[config.mk]
export PLATFORM = ihp-sg13g2
export DESIGN_NAME = bcd_display_scan_ctrl
export DESIGN_NICKNAME = d
export VERILOG_FILES = /design/src/rtl/disp_pkg.sv /design/src/rtl/bin_to_bcd.sv /design/src/rtl/bcd_display_scan_ctrl.sv
export SDC_FILE = /design/constraint.sdc
export NUM_CORES = 1
export LEC_CHECK = 0
export BUFFER_PORTS_ARGS = -buffer_cell sg13g2_buf_4
export CAP_MARGIN = 20
export CORE_ASPECT_RATIO = 2
export CORE_MARGIN = 20
export CORE_UTILIZATION = 45
export CTS_CLUSTER_DIAMETER = 120
export DETAILED_ROUTE_END_ITERATION = 10
export PLACE_DENSITY = 0.6
export SYNTH_ARGS = -nofsm -noshare
export SYNTH_HDL_FRONTEND = slang
export SYNTH_SLANG_ARGS = --single-unit
[constraint.sdc]
create_clock -name clk -period 3.5 [get_ports clk]
set_input_delay 0.7 -clock clk [delete_from_list [all_inputs] [get_ports clk]]
set_output_delay 0.7 -clock clk [all_outputs]
set_load 0.05 [all_outputs]
[src/rtl/disp_pkg.sv]
// Shared constants, state encoding and frame formatter for the BCD scanning display.
// The formatter turns five BCD digits plus a sign into six display positions.
package disp_pkg;

    localparam logic [3:0] DIG_MINUS = 4'hA;
    localparam logic [3:0] DIG_BLANK = 4'hF;
    localparam int         N_POS     = 6;

    typedef enum logic [1:0] {
        EMPTY = 2'd0,
        CONV  = 2'd1,
        SHOW  = 2'd2
    } disp_state_t;

    typedef logic [N_POS-1:0][3:0] frame_t;

    localparam frame_t FRAME_BLANK = {N_POS{DIG_BLANK}};

    // Leading zeros above d0 are blanked; the minus sign floats into the
    // first blank slot above the most significant shown digit.
    function automatic frame_t format_frame(input logic [19:0] bcd, input logic neg);
        frame_t f;
        logic   nz;
        logic   placed;
        f    = FRAME_BLANK;
        f[0] = bcd[3:0];
        nz   = 1'b0;
        for (int k = 4; k >= 1; k--) begin
            nz = nz | (bcd[4*k +: 4] != 4'd0);
            if (nz) f[k] = bcd[4*k +: 4];
        end
        nz     = nz | (bcd[3:0] != 4'd0);
        placed = 1'b0;
        if (neg && nz) begin
            for (int k = 1; k < N_POS; k++) begin
                if (!placed && f[k] == DIG_BLANK) begin
                    f[k]   = DIG_MINUS;
                    placed = 1'b1;
                end
            end
        end
        return f;
    endfunction

endpackage

[src/rtl/bin_to_bcd.sv]
// Combinational 14-bit binary to 5-digit BCD converter (shift-and-add-3).
module bin_to_bcd (
    input  logic [13:0] in,
    output logic [19:0] bcd
);

    always_comb begin
        bcd = '0;
        for (int i = 13; i >= 0; i--) begin
            for (int k = 0; k < 5; k++) begin
                if (bcd[4*k +: 4] >= 4'd5) bcd[4*k +: 4] = bcd[4*k +: 4] + 4'd3;
            end
            bcd = {bcd[18:0], in[i]};
        end
    end

endmodule

[src/rtl/bcd_display_scan_ctrl.sv]
// Captures a signed value, formats it as a 6-position frame and scans a
// scrollable 4-digit window onto a common-anode digit bank.
module bcd_display_scan_ctrl
    import disp_pkg::*;
#(
    parameter int REFRESH_DIV = 100000,
    parameter int N_AN        = 4,
    parameter int MAX_OFFSET  = 2
) (
    input  logic        clk,
    input  logic        rst_n,
    input  logic        load_valid,
    output logic        load_ready,
    input  logic [13:0] value_mag,
    input  logic        value_neg,
    input  logic        scroll_left,
    input  logic        scroll_right,
    output logic [3:0]  an,
    output logic [3:0]  digit_code,
    output logic [1:0]  offset,
    output disp_state_t state_dbg
);

    localparam int CNT_W = (REFRESH_DIV > 1) ? $clog2(REFRESH_DIV) : 1;

    disp_state_t        state_q, state_d;
    logic [13:0]        mag_q;
    logic               neg_q;
    frame_t             frame_q;
    logic [1:0]         offset_q, offset_d;
    logic [1:0]         scan_idx_q;
    logic [CNT_W-1:0]   cnt_q;
    logic [3:0]         an_q;
    logic [3:0]         digit_q;
    logic [19:0]        bcd;
    logic               accept;
    logic               cnt_wrap;
    logic [2:0]         pos;

    bin_to_bcd u_bin_to_bcd (
        .in  (mag_q),
        .bcd (bcd)
    );

    // Handshake: a value transfers on a cycle where load_valid and
    // load_ready are both high; ready is low only while converting.
    always_comb begin
        load_ready = (state_q != CONV);
        accept     = load_valid && load_ready;
        state_d    = state_q;
        case (state_q)
            EMPTY:   if (accept) state_d = CONV;
            CONV:    state_d = SHOW;
            SHOW:    if (accept) state_d = CONV;
            default: state_d = EMPTY;
        endcase
    end

    always_comb begin
        offset_d = offset_q;
        if (scroll_left && !scroll_right && offset_q < 2'(MAX_OFFSET))
            offset_d = offset_q + 2'd1;
        else if (scroll_right && !scroll_left && offset_q != 2'd0)
            offset_d = offset_q - 2'd1;
    end

    assign cnt_wrap = (cnt_q == CNT_W'(REFRESH_DIV - 1));
    assign pos      = {1'b0, offset_q} + {1'b0, scan_idx_q};

    always_ff @(posedge clk) begin
        if (!rst_n) begin
            state_q    <= EMPTY;
            mag_q      <= '0;
            neg_q      <= 1'b0;
            frame_q    <= FRAME_BLANK;
            offset_q   <= '0;
            scan_idx_q <= '0;
            cnt_q      <= '0;
            an_q       <= 4'b1111;
            digit_q    <= DIG_BLANK;
        end else begin
            state_q  <= state_d;
            offset_q <= offset_d;
            if (accept) begin
                mag_q <= value_mag;
                neg_q <= value_neg;
            end
            if (state_q == CONV) frame_q <= format_frame(bcd, neg_q);
            cnt_q <= cnt_wrap ? '0 : cnt_q + CNT_W'(1);
            if (cnt_wrap) scan_idx_q <= scan_idx_q + 2'd1;
            an_q    <= ~(4'b0001 << scan_idx_q);
            digit_q <= frame_q[pos];
        end
    end

    assign an         = an_q;
    assign digit_code = digit_q;
    assign offset     = offset_q;
    assign state_dbg  = state_q;

endmodule

# Word-level counts from Yosys, hierarchy flattened
# Index checks and enable logic that the tools add are counted.
# word_totals
register_bits	70
input_bits	20
out_inout_bits	13
wordCells	179
# classes
add_sub_neg	31
n_lt_le_gt_ge	28
eq_ne	9
n_shift	1
muxes	66
bitwise	6
reduce_logical	24
# op_table
operator	n
$mux W4	43
$add A4 B2 Y4 const B	22
$ge A4 B3 Y1 const B	22
$reduce_bool A4 Y1	5
$mux W19	1
$add A17 B1 Y17 const B	1
$eq A17 B17 Y1 const B	1
$add A3 B2 Y4 const B	4
$eq A4 B4 Y1 const B	4
$mux W1	16
$bmux W4 S3	1
$ge A3 B3 Y1 const B	4
$logic_and A1 B1 Y1	9
$mux W2	3
$logic_not A1 Y1	5
$add A2 B1 Y2 const B	2
$lt A3 B4 Y1 const B	1
$ne A2 B1 Y1 const B	2
$not A4 Y4	1
$or A1 B1 Y1	4
$pmux W2 S2	1
$reduce_bool A2 Y1	2
$reduce_or A2 Y1	2
$shl A1 B2 Y4 const A	1
other kinds (8)	8

# Longest topological paths before layout
# depth
depth_word	54
ltp_mapped	24
ltp_nobuf	16

# Hierarchy
# From an unflattened synthesis, not the netlist that was laid out.
# hier_totals
hier_cells	886
hier_area_um2	11598.7
# by_module_without_submodules
module	n_inst	cells_each	area_per_inst_um2	seq_area_each_um2
bcd_display_scan_ctrl	1	371	6112.5	3282.2
bin_to_bcd	1	515	5486.3	0.0

# Least setup slack after synthesis
# Ideal clock, no wire load.
# synth_timing
kind	register to register
startpoint	reg mag_q[13]
endpoint	reg frame_q[8] (netlist name)
setup_ns	0.120
arrival_ns	2.801
required_ns	3.380
slack_ns	0.579
path_stages_with_launch	22
period_less_slack_ns	2.921
cell_sequence	dfrbpq_1 -> buf_16 -> xnor2_1 -> nand3b_1 -> and4_1 -> a22oi_1 -> buf_8 -> a221oi_1 -> or4_1 -> or4_1 -> and4_1 -> buf_2 -> nand2_1 -> buf_4 -> mux2_1 -> a21o_1 -> buf_2 -> a21o_1 -> a21o_1 -> nor4_2 -> mux2_1 -> nor2_1
# synth_between
elab_chain_len	38
# synth_lines
element	line	source
from (decl)	bcd_display_scan_ctrl.sv:27	logic [13:0] mag_q;
from (signal assigned)	bcd_display_scan_ctrl.sv:85	mag_q <= value_mag;
$add A3 B2 Y4 or $ge A3 B3 Y1 (tied branches)	bin_to_bcd.sv:11	if (bcd[4*k +: 4] >= 4'd5) bcd[4*k +: 4] = bcd[4*k +: 4] + 4'd3;
$mux W4 (*)	bin_to_bcd.sv:11	
$ge A4 B3 Y1 or $add A4 B2 Y4 (tied branches)	bin_to_bcd.sv:11	
$mux W4	bin_to_bcd.sv:11	
$add A4 B2 Y4 or $ge A4 B3 Y1 (tied branches)	bin_to_bcd.sv:11	
$mux W4	bin_to_bcd.sv:11	
$add A4 B2 Y4, or another cell as far along	bin_to_bcd.sv:11	
$mux W4	bin_to_bcd.sv:11	
[... 22 more ...]	--	
$mux W1	disp_pkg.sv:36	if (!placed && f[k] == DIG_BLANK) begin
$mux W1	disp_pkg.sv:34	if (neg && nz) begin
$mux W1	bcd_display_scan_ctrl.sv:88	if (state_q == CONV) frame_q <= format_frame(bcd, neg_q);
$mux W1	bcd_display_scan_ctrl.sv:71	if (!rst_n) begin
$logic_not A1 Y1	disp_pkg.sv:36	
$logic_and A1 B1 Y1	disp_pkg.sv:36	
$mux W4	disp_pkg.sv:36	
$mux W19 (*)	disp_pkg.sv:34	
to (signal assigned)	bcd_display_scan_ctrl.sv:88	
to (decl)	bcd_display_scan_ctrl.sv:29	frame_t frame_q;
# Every way passes the cells marked *; elsewhere a longest branch is shown, timed or not. The select of a mux whose other input is x is not followed.
# A chain may end at the register's enable or synchronous reset.

# Final worst setup path
# layout_timing
startpoint	reg mag_q[13]
endpoint	reg frame_q[5] (netlist name)
# layout_between
elab_chain_len	32
# layout_lines
element	line	source
$add A3 B2 Y4 or $ge A3 B3 Y1 (tied branches)	bin_to_bcd.sv:11	
$mux W4 (*)	bin_to_bcd.sv:11	
$ge A4 B3 Y1 or $add A4 B2 Y4 (tied branches)	bin_to_bcd.sv:11	
$mux W4	bin_to_bcd.sv:11	
$add A4 B2 Y4 or $ge A4 B3 Y1 (tied branches)	bin_to_bcd.sv:11	
$mux W4	bin_to_bcd.sv:11	
$add A4 B2 Y4, or another cell as far along	bin_to_bcd.sv:11	
$mux W4	bin_to_bcd.sv:11	
[... 14 more ...]	--	
$reduce_bool A4 Y1	disp_pkg.sv:29	nz = nz | (bcd[4*k +: 4] != 4'd0);
$or A1 B1 Y1 (3 in a row)	disp_pkg.sv:29	
$mux W4	disp_pkg.sv:30	if (nz) f[k] = bcd[4*k +: 4];
$mux W4	bcd_display_scan_ctrl.sv:88	
$mux W4	bcd_display_scan_ctrl.sv:71	
$eq A4 B4 Y1	disp_pkg.sv:36	
$mux W4	disp_pkg.sv:36	
$mux W19 (*)	disp_pkg.sv:34	
# Marked as above.

==> flow_summary.toml <==
[run_status]
status = "finished, violations left"
violations = "max-fanout violations"

[sta]
skew_ps = 7.97
finalHoldViolCount = 0
fin_tns_setup_ps = 0
clock.fmax_mhz = 300
setup_slack_ps = 162
period_share = 0.954
timing.slew.headroom = 0.860
drv_slew = 0
drv_fanout = 1
period_minus_slack_ps = 3340
worst_slew_pin_slew_ps = 351
setup_viol = 0

[cells_and_area]
nets = 1217
seq_area_um2 = 3240
diodes = 0
syn2layout_area_growth_pct = 16.1
layout-drive-gt1-share = 0.0951
post-route-util = 0.532
multi_input_area_um2 = 8170
fillers = 1738

[setup_path]
critPathArrivalTime_ps = 3490
path_max_fanout = 8
worstSetupPathType = "register to register"
start_kind = "register"
cp.required_ps = 3660
critPathCaptureType = "register"
r2r_cells = 22

[pwr]
powerDensity_nw_per_um2 = 241
peakVddDrop_mv = 9.23
p_leak_nw = 861

[global_routing]
grt_pass1_wl_um = 48400
overflow = 0
grt_pass1_vias = 7069
antenna_found_initial = 0
grt_max_degree = 17
track_usage = 0.0980

[place]
dp_worst_setup_slack_ps = 9.32
io_buffer_count = 32
gp_congestion = 0.512
place_hpwl_um = 26500

[die]
dieArea_um2 = 44000
die_y_um = 277
die_w_um = 159
core-area_um2 = 27700
start_util = 0.458
io_pins = 33
tap_cells = 0
rows = 62

[synth]
synth-seq-area-share = 0.255
syn_area_um2 = 12700
synthDistinctLibCells = 41
synth-seq-cells = 66
syn_area_per_cell_um2 = 12.6
yosys_warnings = 1
synthCells = 1008
yosys_most_used_dff = "dfrbpq_1"

[clock_network]
cts_tree = "built"
clkSinkCount = 66
cts_inserted_buffers = 17
clk_pin_slew_ps = 30
root_buffer = "buf_8"
h-tree-depth = 4
clk_latency_ps = 300
hold_buffers = 0
clockBufferDepth = 2

[route]
via_per_inst = 6.69
wl_per_cell_um = 26.6
drtIter0Drc = 782
wl_um = 32100
route.metal4.wl_um = 3810
drc = 0
postRouteAntennaNets = 0
dr.pass1.iters = 5
metal3_length_um = 9320
metal2_length_um = 19000
via_count = 8091

[flow_run]
maxCapViolations = 0

[hold_path]
hp-class = "register to register"
whs_path_depth = 1
==> layer usage <==
layer   part of all wire  global-route usage  vias to the layer above
Metal1                 -                   -                     3945
Metal2              0.59               0.318                     3690
Metal5           0.00012                   0                        -
Metal4              0.12              0.0115                        4
Metal3              0.29              0.0944                      452
==> cell families (layout without fill, tap and decap cells) <==
logic type | after synthesis | count (layout) | share of synthesized area
XOR/XNOR | 33 | 33 | 0.0378
other | 1 | 66 | 0.000572
buffers and inverters | 128 | 264 | 0.102
AO/OA/AOI/OAI | 264 | 264 | 0.216
AND/OR/NAND/NOR | 492 | 492 | 0.351
multiplexers | 24 | 24 | 0.0375
flip-flops | 66 | 66 | 0.255
==> cell usage in the layout (no fill, tap or decap), types with 13 or more instances in the layout <==
cell      synthesis  layout
a21o_1           27      27
a21oi_1          97      95
a221oi_1         35      35
a22oi_1          24      24
and2_1           30      30
buf_1            47     142
buf_16            2      16
buf_2            24      23
buf_4            14      35
dfrbpq_1         66      61
inv_1            28      42
mux2_1           22      22
nand2_1         104     103
nand2b_1         24      24
nand3_1          58      58
nand3b_1         13      13
nand4_1          25      25
nor2_1          111     110
nor2b_1          25      23
nor3_1           26      26
nor4_1           16      16
o21ai_1          79      79
or2_1            15      15
tiehi             1      66
xnor2_1          22      22
==> layout make-up <==
class | count | area share
tie cells | 66 | 0.0325
repair buffers | 204 | 0.125
multi-input cells | 813 | 0.555
inverters | 29 | 0.0108
flip-flops and latches | 66 | 0.220
clock inverters | 14 | 0.00518
clock buffers | 17 | 0.0509
==> synth_stat cells (4+ instances only) <==
| cell type | instances | area share |
|---|---|---|
| buf_2 | 24 | 0.017 |
| o21ai_1 | 79 | 0.057 |
| or3_1 | 6 | 0.0060 |
| and4_1 | 7 | 0.0080 |
| buf_8 | 12 | 0.022 |
| a221oi_1 | 35 | 0.040 |
| or4_1 | 6 | 0.0069 |
| xor2_1 | 11 | 0.013 |
| nand4_1 | 25 | 0.021 |
| mux2_1 | 22 | 0.031 |
| nor3_1 | 26 | 0.019 |
| nor2_1 | 111 | 0.064 |
| xnor2_1 | 22 | 0.025 |
| a22oi_1 | 24 | 0.021 |
| buf_1 | 47 | 0.027 |
| nor4_1 | 16 | 0.014 |
| nand2b_1 | 24 | 0.017 |
| inv_1 | 28 | 0.012 |
| and3_1 | 4 | 0.0040 |
| nand3_1 | 58 | 0.041 |
| and2_1 | 30 | 0.021 |
| nor4_2 | 7 | 0.012 |
| nor2b_1 | 25 | 0.018 |
| dfrbpq_1 | 66 | 0.25 |
| a21o_1 | 27 | 0.027 |
| nor3_2 | 4 | 0.0051 |
| or2_1 | 15 | 0.011 |
| nand2b_2 | 4 | 0.0046 |
| nand3b_1 | 13 | 0.013 |
| nand2_1 | 104 | 0.060 |
| nand2_2 | 4 | 0.0034 |
| buf_4 | 14 | 0.016 |
| a21oi_1 | 97 | 0.069 |
==> timing repair <==
item / in CTS / in global routing
gates cloned: 0 / 0
endpoints found under the setup margin: 2 / 16
gates resized for setup: 0 / 25
endpoints found under the hold margin: 0 / 0
pin swaps: 1 / 20
setup buffers: 1 / 21
==> report_power, final <==
part           internal, W  switching, W
registers          0.00106     0.0000291
clock network     0.000696      0.000307
logic             0.000602      0.000853
total              0.00235       0.00119
==> flip-flops by register name, summed over array words and instances, names as in the netlist <==
register,count
offset,2
an,4
digit_code,4
scan_idx_q,2
cnt_q,17
frame_q,20
state_dbg,2
mag_q,14
neg_q,1
==> path summary, 6_finish.rpt <==
| path | startpoint | endpoint | slack, ps |
|---|---|---|---|
| hold / removal | state_dbg[0] | state_dbg[0] | 300 |
| hold reg to reg | state_dbg[0] | state_dbg[0] | 300 |
| setup / recovery | mag_q[13] | frame_q[5] | 160 |
| setup reg to reg | mag_q[13] | frame_q[5] | 160 |
==> stage by stage <==
step | total power (W) | std cells | hold WS, ps | cell area [µm²]
after floorplan | 0.00220 | 1073 | 270 | 13200
after global placement | 0.00247 | 1156 | 284 | 13700
after detailed placement | 0.00247 | 1156 | 290 | 13700
after CTS | 0.00349 | 1188 | 299 | 14500
after global routing | 0.00374 | 1209 | 305 | 14700
final | 0.00354 | 1209 | 297 | 14700
==> worst max-delay path, cell delays in order (launching register included) <==
cell and delay, ps:
dfrbpq_2 210, buf_8 100, buf_1 100, nand2b_2 160, a221oi_1 270, o21ai_1 140, buf_2 140, buf_1 130
nand2b_1 100, a21oi_1 130, or3_1 160, a221oi_1 130, or4_1 280, buf_8 110, buf_1 60, nand2_1 30
and4_1 190, nand4_1 200, nand3_1 110, nor4_2 50, buf_4 100, a221oi_1 180, a22oi_1 110
No activity file was read; power rests on OpenSTA's default activity.
